### src/rtl/instr_fetch_unit_if.sv
// Fetch-unit bus bundle: control-side request/load, RAM port and
// fetched-instruction outputs, grouped for the instr_fetch_unit.
interface instr_fetch_unit_if;
    logic        fetch_req;
    logic        pc_load;
    logic [15:0] pc_load_val;
    logic [15:0] ram_rdata;
    logic [15:0] ram_addr;
    logic        ram_rd;
    logic [15:0] instr;
    logic        instr_valid;
    logic [15:0] pc;
    logic        busy;

    modport master (
        output fetch_req, pc_load, pc_load_val, ram_rdata,
        input  ram_addr, ram_rd, instr, instr_valid, pc, busy
    );

    modport slave (
        input  fetch_req, pc_load, pc_load_val, ram_rdata,
        output ram_addr, ram_rd, instr, instr_valid, pc, busy
    );
endinterface

### src/rtl/instr_fetch_unit.sv
// Instruction fetch unit: IDLE/READ/CAPTURE FSM over a synchronous RAM.
// Optional macro IFU_PREFETCH_EN adds a one-word prefetch buffer.
module instr_fetch_unit (
    input  logic              clk,
    input  logic              rst,
    instr_fetch_unit_if.slave bus
);
    typedef enum logic [1:0] {IDLE, READ, CAPTURE} state_t;

    state_t      state_q, state_d;
    logic [15:0] pc_q, pc_d;
    logic [15:0] instr_q, instr_d;
    logic [15:0] addr_q;
    logic        vld_q, vld_d;
`ifdef IFU_PREFETCH_EN
    logic [15:0] buf_q, buf_d;
    logic        bvld_q, bvld_d;
    logic        pf_q, pf_d;
    logic        pend_q, pend_d;
`endif

    // State and datapath registers, all cleared asynchronously.
    always_ff @(posedge clk or posedge rst) begin
        if (rst) begin
            state_q <= IDLE;
            pc_q    <= '0;
            instr_q <= '0;
            addr_q  <= '0;
            vld_q   <= 1'b0;
`ifdef IFU_PREFETCH_EN
            buf_q   <= '0;
            bvld_q  <= 1'b0;
            pf_q    <= 1'b0;
            pend_q  <= 1'b0;
`endif
        end else begin
            state_q <= state_d;
            pc_q    <= pc_d;
            instr_q <= instr_d;
            vld_q   <= vld_d;
            if (state_q == READ) addr_q <= pc_q;
`ifdef IFU_PREFETCH_EN
            buf_q   <= buf_d;
            bvld_q  <= bvld_d;
            pf_q    <= pf_d;
            pend_q  <= pend_d;
`endif
        end
    end

`ifdef IFU_PREFETCH_EN
    // Next state with prefetch: serve from buffer, then refill it.
    always_comb begin
        state_d = state_q;
        pc_d    = pc_q;
        instr_d = instr_q;
        vld_d   = 1'b0;
        buf_d   = buf_q;
        bvld_d  = bvld_q;
        pf_d    = pf_q;
        pend_d  = pend_q;
        unique case (state_q)
            IDLE: begin
                if (bus.pc_load) begin
                    pc_d   = bus.pc_load_val;
                    bvld_d = 1'b0;
                    pend_d = 1'b0;
                    if (bus.fetch_req) begin
                        state_d = READ;
                        pf_d    = 1'b0;
                    end
                end else if (bus.fetch_req || pend_q) begin
                    pend_d  = 1'b0;
                    state_d = READ;
                    if (bvld_q) begin
                        instr_d = buf_q;
                        pc_d    = pc_q + 16'd1;
                        vld_d   = 1'b1;
                        bvld_d  = 1'b0;
                        pf_d    = 1'b1;
                    end else begin
                        pf_d    = 1'b0;
                    end
                end
            end
            READ: begin
                if (bus.pc_load) begin
                    pc_d    = bus.pc_load_val;
                    state_d = IDLE;
                    bvld_d  = 1'b0;
                    pend_d  = 1'b0;
                end else begin
                    state_d = CAPTURE;
                    if (pf_q && bus.fetch_req) pend_d = 1'b1;
                end
            end
            CAPTURE: begin
                if (bus.pc_load) begin
                    pc_d    = bus.pc_load_val;
                    state_d = IDLE;
                    bvld_d  = 1'b0;
                    pend_d  = 1'b0;
                end else if (pf_q) begin
                    buf_d   = bus.ram_rdata;
                    bvld_d  = 1'b1;
                    state_d = IDLE;
                    if (bus.fetch_req) pend_d = 1'b1;
                end else begin
                    instr_d = bus.ram_rdata;
                    pc_d    = pc_q + 16'd1;
                    vld_d   = 1'b1;
                    state_d = READ;
                    pf_d    = 1'b1;
                end
            end
            default: state_d = IDLE;
        endcase
    end
`else
    // Next state: one RAM read per request, pc_load aborts a fetch.
    always_comb begin
        state_d = state_q;
        pc_d    = pc_q;
        instr_d = instr_q;
        vld_d   = 1'b0;
        unique case (state_q)
            IDLE: begin
                if (bus.pc_load)   pc_d    = bus.pc_load_val;
                if (bus.fetch_req) state_d = READ;
            end
            READ: begin
                if (bus.pc_load) begin
                    pc_d    = bus.pc_load_val;
                    state_d = IDLE;
                end else begin
                    state_d = CAPTURE;
                end
            end
            CAPTURE: begin
                state_d = IDLE;
                if (bus.pc_load) begin
                    pc_d    = bus.pc_load_val;
                end else begin
                    instr_d = bus.ram_rdata;
                    pc_d    = pc_q + 16'd1;
                    vld_d   = 1'b1;
                end
            end
            default: state_d = IDLE;
        endcase
    end
`endif

    // Outputs: RAM strobe/address decoded from state, rest registered.
    always_comb begin
        bus.ram_rd      = (state_q == READ);
        bus.ram_addr    = (state_q == READ) ? pc_q : addr_q;
        bus.busy        = (state_q != IDLE);
        bus.instr       = instr_q;
        bus.instr_valid = vld_q;
        bus.pc          = pc_q;
    end
endmodule

### src/flat_wrapper.sv
// flat-port wrapper written by rule: the top's interface ports become plain ports
module instr_fetch_unit_flat 
  (clk, rst, bus_fetch_req, bus_pc_load, bus_pc_load_val, bus_ram_rdata, bus_ram_addr, bus_ram_rd, bus_instr, bus_instr_valid, bus_pc, bus_busy);
  instr_fetch_unit_if bus_i ();
  input  logic clk;
  input  logic rst;
  input wire logic [$bits(bus_i.fetch_req)-1:0] bus_fetch_req;
  input wire logic [$bits(bus_i.pc_load)-1:0] bus_pc_load;
  input wire logic [$bits(bus_i.pc_load_val)-1:0] bus_pc_load_val;
  input wire logic [$bits(bus_i.ram_rdata)-1:0] bus_ram_rdata;
  output wire logic [$bits(bus_i.ram_addr)-1:0] bus_ram_addr;
  output wire logic [$bits(bus_i.ram_rd)-1:0] bus_ram_rd;
  output wire logic [$bits(bus_i.instr)-1:0] bus_instr;
  output wire logic [$bits(bus_i.instr_valid)-1:0] bus_instr_valid;
  output wire logic [$bits(bus_i.pc)-1:0] bus_pc;
  output wire logic [$bits(bus_i.busy)-1:0] bus_busy;
  assign bus_i.fetch_req = bus_fetch_req;
  assign bus_i.pc_load = bus_pc_load;
  assign bus_i.pc_load_val = bus_pc_load_val;
  assign bus_i.ram_rdata = bus_ram_rdata;
  assign bus_ram_addr = bus_i.ram_addr;
  assign bus_ram_rd = bus_i.ram_rd;
  assign bus_instr = bus_i.instr;
  assign bus_instr_valid = bus_i.instr_valid;
  assign bus_pc = bus_i.pc;
  assign bus_busy = bus_i.busy;
  instr_fetch_unit u_core (.clk(clk), .rst(rst), .bus(bus_i));
endmodule
### config.mk
export PLATFORM = asap7
export DESIGN_NAME = instr_fetch_unit_flat
export DESIGN_NICKNAME = d
export VERILOG_FILES = /design/src/rtl/instr_fetch_unit_if.sv /design/src/rtl/instr_fetch_unit.sv /design/src/flat_wrapper.sv
export SDC_FILE = /design/constraint.sdc
export NUM_CORES = 1
export LEC_CHECK = 0
export ABC_CLOCK_PERIOD_IN_PS = 625
export BUFFER_PORTS_ARGS = -buffer_cell BUFx2_ASAP7_75t_R
export CORE_MARGIN = 1.2
export CORE_UTILIZATION = 40
export CORNER = TC
export CTS_BUF_LIST = BUFx4_ASAP7_75t_R BUFx8_ASAP7_75t_R
export CTS_CLUSTER_DIAMETER = 30
export DETAILED_ROUTE_END_ITERATION = 12
export GPL_ROUTABILITY_DRIVEN = 0
export PLACE_DENSITY = 0.65
export SLEW_MARGIN = 20
export SYNTH_ARGS = -nofsm -noshare
export SYNTH_HDL_FRONTEND = slang
export SYNTH_SLANG_ARGS = --single-unit
### constraint.sdc
# times in ps, capacitances in fF
create_clock -name clk -period 625 [get_ports clk]
set_input_delay 93.75 -clock clk [delete_from_list [all_inputs] [get_ports clk]]
set_output_delay 93.75 -clock clk [all_outputs]
set_load 1 [all_outputs]
* After elaboration in Yosys (flattened, before gate mapping)
Index checks and enable logic that the tools add are counted.
Storage, ports and cells: flip-flop bits (word level) 51, input port bits 36
Cells by class: $add $sub $neg 1, eq/ne operators 4, multiplexer cells 9, bitwise gates (word level) 1, reduce and logical (&&, ||, !) cells 6
Operators by type and width (number):
- 16-bit two-way mux | 3
- 16-bit one-hot mux with 2 select lines | 1
- 16-bit by 1-bit adder with 16-bit output, second input constant | 1
- 2-bit two-way mux | 2
- 2-bit one-hot mux with 2 select lines | 1
- 2-bit AND reduction | 2
- 2-bit nonzero test | 2
- 2-bit by 1-bit == test with 1-bit output, second input constant | 1
- 2-bit == test, second input constant | 1
- 2-bit logical NOT | 1
- 1-bit two-way mux | 2
- 2-bit by 1-bit inequality test with 1-bit output, second input constant | 1
- 2-bit inequality test, second input constant | 1
- 2-bit OR reduction | 1
- 1-bit NOT | 1

* Depth between registers and ports, before layout
Gate-level depths: netlist (run 1).
word-level depth 4, gate-level depth with buffers 6, depth with buffers taken out 5

* Least setup slack after synthesis (run 1)
OpenSTA, ideal clock, no wires.
path kind reg-to-output, from register u_core.state_q[0], to output port bus_ram_addr[10], data arrival time 231.6 ps, path slack 299.6 ps, stages on the path, launching flop included 7, path buffers 2, cells stage by stage DFFASRHQNx1 > BUFx2 > INVx1 > NAND2x1 > BUFx2 > NAND2x1 > OA21x2
Between the ends: word-level cells in the longest chain between the ends 2
RTL lines:
- start, declared | RTL line instr_fetch_unit.sv:10 | state_t state_q, state_d;
- start signal, assigned | RTL line instr_fetch_unit.sv:37 | state_q <= state_d;
- 2-bit by 1-bit == test with 1-bit output | RTL line instr_fetch_unit.sv:157 | bus.ram_addr = (state_q == READ) ? pc_q : addr_q;
- 16-bit two-way mux | RTL line instr_fetch_unit.sv:157
- end, declared | RTL line flat_wrapper.sv:11 | output wire logic [$bits(bus_i.ram_addr)-1:0] bus_ram_addr;
Every way passes these cells.

* Worst setup path after layout (run 1)
from register u_core.state_q[1], to output port bus_ram_addr[8]
Same word-level chain as after synthesis.

==> impl_metrics.ini, run 1 <==
[place]
placed_cells = 462
detailedPlacementHpwl_um = 616
placement.io_buffers = 86

[worst_setup_path]
critical_path.cell_chain = NAND2x1 > BUFx3 > NAND2x1 > OA21x2 > BUFx2
worstSetupEndpointType = output port
worst-setup-path-type = reg2out
crit_slowest_cell = DFFASRHQNx1_ASAP7_75t_R
critical-path-top-cell-by-count = NAND2x1_ASAP7_75t_R
cp_data_arrival_time_ps = 371
r2r_slack_ps = 319
critical_path.max_stage_delay_ps = 101
timing.critical_path.fanout_max = 21
setup.worst_path.start_class = register
timing.critical_path.required_ps = 531
worst_path_dominant_cell_family = flip-flops
cp.buffers_inverters = 2

[power]
worst_ir_drop_on_vdd_mv = 1.48
p_leak_nw = 31.6
power_density_nw_per_um2 = 6190

[timing]
holdWs_ps = 48.9
max_clock_freq_mhz = 2150
worst_slew_pin_slew_ps = 231
count_of_pins_over_their_slew_limit = 0
finalSetupViolations = 0
final.period_utilization_pct = 74.3
setup-tns-final_ps = 0
hold_violations = 0
worst_clock_skew_ps = 3.81
slew-limit-headroom_pct = 27.7
grt_setup_unrepaired = false
final_period_demand_of_the_worst_path_ps = 464

[synth]
synth_sequential_area_ratio_pct = 50.5
postSynthCellCount = 270
syn_area_per_cell_um2 = 0.142
post_synth_top_flop = DFFASRHQNx1_ASAP7_75t_R
synth_top_area_cell = DFFASRHQNx1_ASAP7_75t_R
fraction_of_synthesized_cell_area_taken_by_the_top_area_cell_type_pct = 50.5
ys_async_sr_fraction_pct = 100
synthTopCellsByArea = DFFASRHQNx1_ASAP7_75t_R 51%, OA21x2_ASAP7_75t_R 11%, AO21x1_ASAP7_75t_R 9.4%
synth.lib_cells_used.distinct = 28
syn_area_um2 = 38.3
warnings_synthesis = 1
number_of_flip_flops_and_latches_in_the_synthesized_netlist = 51

[die]
coreArea_um2 = 91.9
area_enclosed_by_the_die_boundary_um2 = 148
design.portCount = 87
die_w_um = 12.2
starting_density_pct = 41.7
die-height_um = 12.2
rows = 35

[grt]
grt_first_pass_wirelength_um = 1340
grt_remaining_overflow = 0
grt_start_max_net_pins = 52
grt_busiest_layer = M2
use_m2_pct = 15.0
grt_pass1_vias = 2771
grt.total_usage_pct = 6.81
grt.m3_usage_pct = 13.1
m4_usage_pct = 3.11

[detailed_routing]
final_antenna_net_count = 0
route.detailed.drc = 0
vias = 2910
per_cell_routed_wire_length_um = 1.77
finalWirelength_um = 834
detail_route.first_pass.iterations = 3
dr.first_iter.drc_count = 120
route.detailed.vias_per_inst = 6.19

[clock_tree]
cts.sinks = 51
worst_skew_pair.late_latency_ps = 58
clkTransAtPathRegs_ps = 26
post_cts_repair_resize_count = 0
cts-root-to-sink-buffers = 2
cts.hold.buffers_added = 0
clock-root-buffer = BUFx4_ASAP7_75t_R
cts_htree_levels = 2
post_cts.repair.setup_buffers = 0
cts_buffers = 5
tritoncts = done

[final_layout]
post_route_cells_drive_above_1_share_pct = 38.3
layout.cells.most_common = BUFx2_ASAP7_75t_R
final_cell_mix = 86 x BUFx2_ASAP7_75t_R, 51 x DFFASRHQNx1_ASAP7_75t_R, 51 x TIEHIx1_ASAP7_75t_R
area_growth_pct = 26.9
design.final.nets = 435
fill_cells = 540
antenna-diode-count = 0
final_cell_count_no_fill = 470

[run]
timing.max_cap.violations = 0

[hold_path]
min_path_type = in2reg

[status]
run_status = completed
per-stage QoR:
stage	util (%)	instance area [µm²]	power (mW)	setup WS (ps)
after floorplan	-	40.5	0.211	300
after global placement	51.8	47.6	0.246	235
after detailed placement	51.8	47.6	0.247	230
after CTS	52.9	48.6	0.303	162
after global routing	52.9	48.6	0.312	145
final	52.9	48.6	0.301	161
kinds of logic after synthesis:
group,count (synthesis),synth area share (%)
buf+inv,59,8.53
compound gates,106,28.2
flops,51,50.5
other cells,1,0.114
simple gates,53,12.6
metal layers:
layer	up-vias	wire length, µm
M2	1594	330
M4	41	84
M1	1117	-
M5	0	41
M7	-	0
M6	0	0
M3	158	377
flip-flops by register name, summed over array words and instances (netlist names):
| name | cells |
|---|---|
| u_core.bus.instr | 16 |
| u_core.bus.pc | 16 |
| u_core.bus.instr_valid | 1 |
| u_core.state_q | 2 |
| u_core.addr_q | 16 |
cells in the mapped netlist (2+ instances only):
| cell type | number |
|---|---|
| OA211x2_ASAP7_75t_R | 3 |
| OR4x1_ASAP7_75t_R | 9 |
| DFFASRHQNx1_ASAP7_75t_R | 51 |
| NAND2x1_ASAP7_75t_R | 21 |
| OA21x2_ASAP7_75t_R | 42 |
| OAI21x1_ASAP7_75t_R | 6 |
| AOI21x1_ASAP7_75t_R | 2 |
| BUFx6f_ASAP7_75t_R | 2 |
| NOR2x1_ASAP7_75t_R | 4 |
| AO21x1_ASAP7_75t_R | 41 |
| BUFx2_ASAP7_75t_R | 14 |
| OR2x2_ASAP7_75t_R | 3 |
| AND3x1_ASAP7_75t_R | 4 |
| OAI22x1_ASAP7_75t_R | 2 |
| INVx1_ASAP7_75t_R | 42 |
| AO32x1_ASAP7_75t_R | 4 |
| AND2x2_ASAP7_75t_R | 4 |
| AOI22x1_ASAP7_75t_R | 2 |
| OR3x1_ASAP7_75t_R | 5 |
report_power, final:
part	switching [mW]	internal, mW	total (mW)	leakage [nW]
combinational	0.0501	0.0607	0.111	20.9
sequential	0.0133	0.119	0.132	9.48
clock	0.0299	0.0281	0.0579	1.19
worst paths after layout:
check                                  start                   to  depth (start not counted)
min                            bus_fetch_req    u_core.state_q[0]                          2
max                        u_core.state_q[1]      bus_ram_addr[8]                          5
max in group asynchronous                rst    u_core.addr_q[15]                          2
min in group asynchronous                rst  u_core.bus.instr[2]                          2
min reg2reg                u_core.bus.pc[15]    u_core.bus.pc[15]                          1
max reg2reg                u_core.state_q[1]     u_core.addr_q[8]                          3
cell type report:
type	count	area, µm²	area share [%]
tap	70	2.04	4.20
tie	51	2.23	4.59
clock buffer	8	0.962	1.98
timing repair buffer	89	6.53	13.4
inverter	42	1.85	3.81
sequential	51	19.3	39.8
multi-input combinational	159	15.6	32.2
No activity file was read; power rests on OpenSTA's default activity.
==> run 2: changes to the inputs <==
- ABC_CLOCK_PERIOD_IN_PS: 625 -> 430
- clock period: 625 -> 430 ps (I/O delays scaled with it)
==> run 2 against run 1 <==
Effect of this change:
- register-to-register slack got worse by 220 ps
- hold slack got worse by 30 ps
- wire length grew 0.24%
- clock power increased by 19%
- critical endpoint is now bus_ram_addr[0]
- cell area shrank 0.57%
- critical path type unchanged
- core utilization down 0.30 points
- via count down 0.17%
- clock skew up 0.50 ps
- power grew 40%
==> impl_metrics.ini, run 2 (synthesis gave the netlist of run 1 again) <==
[status]
run_status = completed

[timing]
count_of_pins_over_their_slew_limit = 0
max_clock_freq_mhz = 2570
grt_setup_unrepaired = false
slew-limit-headroom_pct = 31.2
setup_ws_ps = 41.2
final.period_utilization_pct = 90.4
holdWs_ps = 19.1
final_period_demand_of_the_worst_path_ps = 389
worst_clock_skew_ps = 4.31
hold_violations = 0
finalSetupViolations = 0
setup-tns-final_ps = 0
worst_slew_pin_slew_ps = 220

[place]
placed_cells = 462
detailedPlacementHpwl_um = 617
placement.cell_area_um2 = 47.6
placement.io_buffers = 86
setup_ws_pre_cts_ps = 90.4

[grt]
grt_start_max_net_pins = 52
grt_pass1_vias = 2937
grt_remaining_overflow = 0
grt_first_pass_wirelength_um = 1370
grt.total_usage_pct = 6.98

[worst_setup_path]
timing.critical_path.fanout_max = 33
r2r_slack_ps = 96
rr_endpoint = u_core.bus.pc[7]
worst-setup-path-type = reg2out
timing.critical_path.required_ps = 366
cp_data_arrival_time_ps = 324
r2r-start = u_core.state_q[1]
setup.worst_path.start_class = register
worstSetupEndpointType = output port
worstRegToRegCells = 3

[clock_tree]
cts.sinks = 51
cts_buffers = 5
worst_skew_pair.late_latency_ps = 59
cts_htree_levels = 2
cts-root-to-sink-buffers = 2
clock-root-buffer = BUFx4_ASAP7_75t_R
clkTransAtPathRegs_ps = 28
cts.hold.buffers_added = 0
tritoncts = done
post_cts.repair.setup_buffers = 0
post_cts_repair_resize_count = 0

[die]
design.portCount = 87
starting_density_pct = 41.7
area_enclosed_by_the_die_boundary_um2 = 148
die_w_um = 12.2
rows = 35
coreArea_um2 = 91.9
die-height_um = 12.2

[power]
total_power_draw_uw = 422
power_density_nw_per_um2 = 8740
p_leak_nw = 31.2
worst_ir_drop_on_vdd_mv = 2.49

[final_layout]
multiInputGateArea_um2 = 15.6
design.final.nets = 435
finish.instance_area_um2 = 48.3
area_growth_pct = 26.2
post_route_cells_drive_above_1_share_pct = 38.1
final-seq-area_um2 = 19.3
layout.cells.most_common = BUFx2_ASAP7_75t_R
fill_cells = 555
final_cell_count_no_fill = 469
final_util_pct = 52.6
antenna-diode-count = 0
final_cell_mix = 86 x BUFx2_ASAP7_75t_R, 51 x DFFASRHQNx1_ASAP7_75t_R, 51 x TIEHIx1_ASAP7_75t_R

[detailed_routing]
route.detailed.vias_per_inst = 6.19
per_cell_routed_wire_length_um = 1.78
finalWirelength_um = 836
route.detailed.drc = 0
detail_route.first_pass.iterations = 4
dr.first_iter.drc_count = 70
m4RoutedLength_um = 93
wl_m2_um = 316
m3_length_um = 387
final_antenna_net_count = 0
vias = 2905

[run]
timing.max_cap.violations = 0

[hold_path]
depth_of_the_worst_hold_timing_path = 2
holdCritStartpoint = bus_fetch_req
min_path_type = in2reg
worstHoldEndpoint = u_core.state_q[0]
==> run 2: changes by cell type in the layout (fill, tap and decap cells not counted) <==
| cell | before | now |
|---|---|---|
| BUFx8_ASAP7_75t_R | 2 | 0 |
| INVx3_ASAP7_75t_R | 0 | 1 |
==> run 2: how the worst max path moves through the flow <==
stage | startpoint | end | slack, ps | cells past startpoint
finish | u_core.state_q[1] | bus_ram_addr[0] | 41 | 5
global route | u_core.state_q[1] | bus_ram_addr[14] | 33 | 5
CTS | u_core.state_q[1] | bus_ram_addr[14] | 49 | 5
detailed placement | bus_pc_load | u_core.bus.pc[7] | 90 | 4
global placement | bus_pc_load | u_core.bus.pc[7] | 95 | 4
floorplan | u_core.state_q[0] | bus_ram_addr[10] | 134 | 6
==> run 2: final cells by class <==
class | instances | area share, %
clock inverters | 1 | 0.151
clock buffers | 6 | 1.27
inverters | 42 | 3.83
multi-input cells | 159 | 32.4
tie cells | 51 | 4.62
repair buffers | 89 | 13.5
well taps | 70 | 4.23
flip-flops and latches | 51 | 40.0
==> run 2: where the power goes <==
part	leakage (nW)	total [mW]	internal, mW	switching, mW
clock network	0.793	0.0688	0.0263	0.0425
logic	20.9	0.162	0.0883	0.0733
registers	9.48	0.192	0.173	0.0192
total	31.2	0.422	0.287	0.135
==> run 2: routing by layer <==
layer	GRT usage, %	share of wire, %	vias up
M3	14.0	46	190
M5	2.11	4.5	0
M4	3.27	11	43
M6	0	0	0
M1	-	-	1116
M2	14.9	38	1556
M7	0	0	-
==> run 2: critical path: stages (launching register included) <==
cell,delay [ps]
DFFASRHQNx1_ASAP7_75t_R,101
NAND2x1_ASAP7_75t_R,29
BUFx3_ASAP7_75t_R,50
NAND2x1_ASAP7_75t_R,18
OA21x2_ASAP7_75t_R,23
BUFx2_ASAP7_75t_R,21
==> run 3: changes to the inputs <==
- ABC_CLOCK_PERIOD_IN_PS: 430 -> 340
- PLACE_DENSITY: 0.65 -> 0.67
- clock period: 430 -> 340 ps (I/O delays scaled with it)
==> run 3 against run 2 <==
Effect of this change:
- via count grew 1.4%
- combinational power grew 30%
- final cell count grew 1.3%
- register-to-register slack lost 42 ps
- sequential power grew 26%
- non-clock buffer count grew 7
- die area is the same
- cell area grew 1.3%
- highest routed layer unchanged
==> impl_metrics.ini, run 3 (synthesis gave the netlist of run 1 again) <==
[power]
comb_power_share_pct = 39.4
p_int_uw = 365
p_switching_uw = 168
p_leak_nw = 32.2
p_seq_share_pct = 45.3
worst_ir_drop_on_vdd_mv = 2.77
clock_power_share_pct = 15.3
total_power_draw_uw = 533
power_density_nw_per_um2 = 10900
netSwitchingFraction_pct = 31.5

[detailed_routing]
finalWirelength_um = 834
wl_m2_um = 325
route.detailed.vias_per_inst = 6.20
final_antenna_net_count = 0
dr.first_iter.drc_count = 75
vias = 2945
detail_route.first_pass.iterations = 4
per_cell_routed_wire_length_um = 1.76
m4RoutedLength_um = 118
route.detailed.drc = 0
m3_length_um = 361

[die]
design.portCount = 87
rows = 35
die-height_um = 12.2
coreArea_um2 = 91.9
starting_density_pct = 41.7
area_enclosed_by_the_die_boundary_um2 = 148
die_w_um = 12.2

[final_layout]
design.final.nets = 442
fill_cells = 541
layout.cells.most_common = BUFx2_ASAP7_75t_R
antenna-diode-count = 0
post_route_cells_drive_above_1_share_pct = 39.3
final_cell_mix = 86 x BUFx2_ASAP7_75t_R, 51 x DFFASRHQNx1_ASAP7_75t_R, 51 x TIEHIx1_ASAP7_75t_R
area_growth_pct = 27.8
final_cell_count_no_fill = 475

[hold_path]
holdCritStartpoint = bus_fetch_req
worstHoldEndpoint = u_core.state_q[0]
min_path_type = in2reg
depth_of_the_worst_hold_timing_path = 2

[clock_tree]
tritoncts = done
worst_skew_pair.late_latency_ps = 56
clkTransAtPathRegs_ps = 26
cts_buffers = 5
clock-root-buffer = BUFx4_ASAP7_75t_R
cts-root-to-sink-buffers = 2
cts.sinks = 51
cts_htree_levels = 2

[run]
timing.max_cap.violations = 0

[place]
setup_ws_pre_cts_ps = 54.7
detailedPlacementHpwl_um = 645
placed_cells = 467
placement.io_buffers = 86

[timing]
count_of_pins_over_their_slew_limit = 0
slew-limit-headroom_pct = 30.3
setup-tns-final_ps = 0
setup_ws_ps = 17.3
final.period_utilization_pct = 94.9
worst_clock_skew_ps = 3.23
worst_slew_pin_slew_ps = 223
final_period_demand_of_the_worst_path_ps = 323
finalSetupViolations = 0
grt_setup_unrepaired = false
max_clock_freq_mhz = 3100
hold_violations = 0

[worst_setup_path]
worst_path_dominant_cell_family = buffers and inverters
cp_data_arrival_time_ps = 272
r2r_slack_ps = 54
worst-setup-path-type = reg2out
worstRegToRegCells = 5
setup.worst_path.start_class = register
critical-path-top-cell-by-count = NAND2x1_ASAP7_75t_R
timing.critical_path.required_ps = 289
cp.buffers_inverters = 3
critical_path.cell_chain = INVx2 > NAND2x1 > BUFx6f > NAND2x1 > OA21x2 > BUFx2
timing.critical_path.fanout_max = 29
crit_slowest_cell = DFFASRHQNx1_ASAP7_75t_R
r2r-start = u_core.bus.pc[1]
rr_endpoint = u_core.bus.pc[15]
worstSetupEndpointType = output port
critical_path.max_stage_delay_ps = 68

[grt]
grt_start_max_net_pins = 52
grt_pass1_vias = 2800
grt_first_pass_wirelength_um = 1370
grt_remaining_overflow = 0
grt.total_usage_pct = 6.99

[status]
run_status = completed
[run 3: cell types whose count changed in the layout (fill, tap and decap cells not counted)]
cell                change
BUFx3_ASAP7_75t_R       +6
BUFx6f_ASAP7_75t_R      +1
INVx1_ASAP7_75t_R       -1
INVx2_ASAP7_75t_R       +1
INVx3_ASAP7_75t_R       -1
[run 3: per-stage QoR]
stage | hold WS [ps] | utilization (%) | area [µm²]
3_3_place_gp | 61.5 | 52.3 | 48.1
2_1_floorplan | 54.0 | - | 40.5
6_report | 8.09 | 53.3 | 48.9
4_1_cts | 7.05 | 53.0 | 48.7
3_5_place_dp | 60.6 | 52.3 | 48.1
5_1_grt | 5.39 | 53.3 | 48.9
[run 3: how the worst max path moves through the flow]
stage	from	end	slack, ps	cells past startpoint
floorplan	u_core.state_q[0]	bus_ram_addr[10]	57	6
global placement	u_core.bus.pc[1]	u_core.bus.pc[15]	58	5
detailed placement	u_core.bus.pc[1]	u_core.bus.pc[15]	55	5
CTS	u_core.state_q[0]	bus_ram_addr[2]	2	6
global route	u_core.state_q[0]	bus_ram_addr[1]	5	6
finish	u_core.state_q[0]	bus_ram_addr[1]	17	6
[run 3: routing by layer]
metal	part of all wire, %	vias up	track usage [%]
M1	-	1129	-
M2	39	1582	16.7
M3	43	200	12.4
M4	14	34	3.78
M5	3.4	0	1.67
M6	0	0	0
M7	0	-	0
[run 3: cell type report]
| type | count | area, µm² | area share (%) |
|---|---|---|---|
| Sequential cell | 51 | 19.3 | 39.5 |
| Multi-Input combinational cell | 159 | 15.6 | 32.0 |
| Timing Repair Buffer | 96 | 7.20 | 14.7 |
| Tie cell | 51 | 2.23 | 4.56 |
| Tap cell | 70 | 2.04 | 4.17 |
| Inverter | 42 | 1.87 | 3.82 |
| Clock buffer | 6 | 0.612 | 1.25 |
[run 3: repair_timing]
item                                    CTS  global route
resized for setup                         2             3
hold endpoints to repair                  0             0
setup buffers                             0             2
endpoints found under the setup margin   14            14
hold buffers                              0             0
[run 3: power groups by stage]
stage	clock, mW	combinational (mW)	sequential (mW)
5_1_grt	0.0878	0.223	0.244
3_5_place_dp	0	0.210	0.246
2_1_floorplan	0	0.147	0.242
6_report	0.0817	0.210	0.241
4_1_cts	0.0835	0.211	0.241
3_3_place_gp	0	0.209	0.245
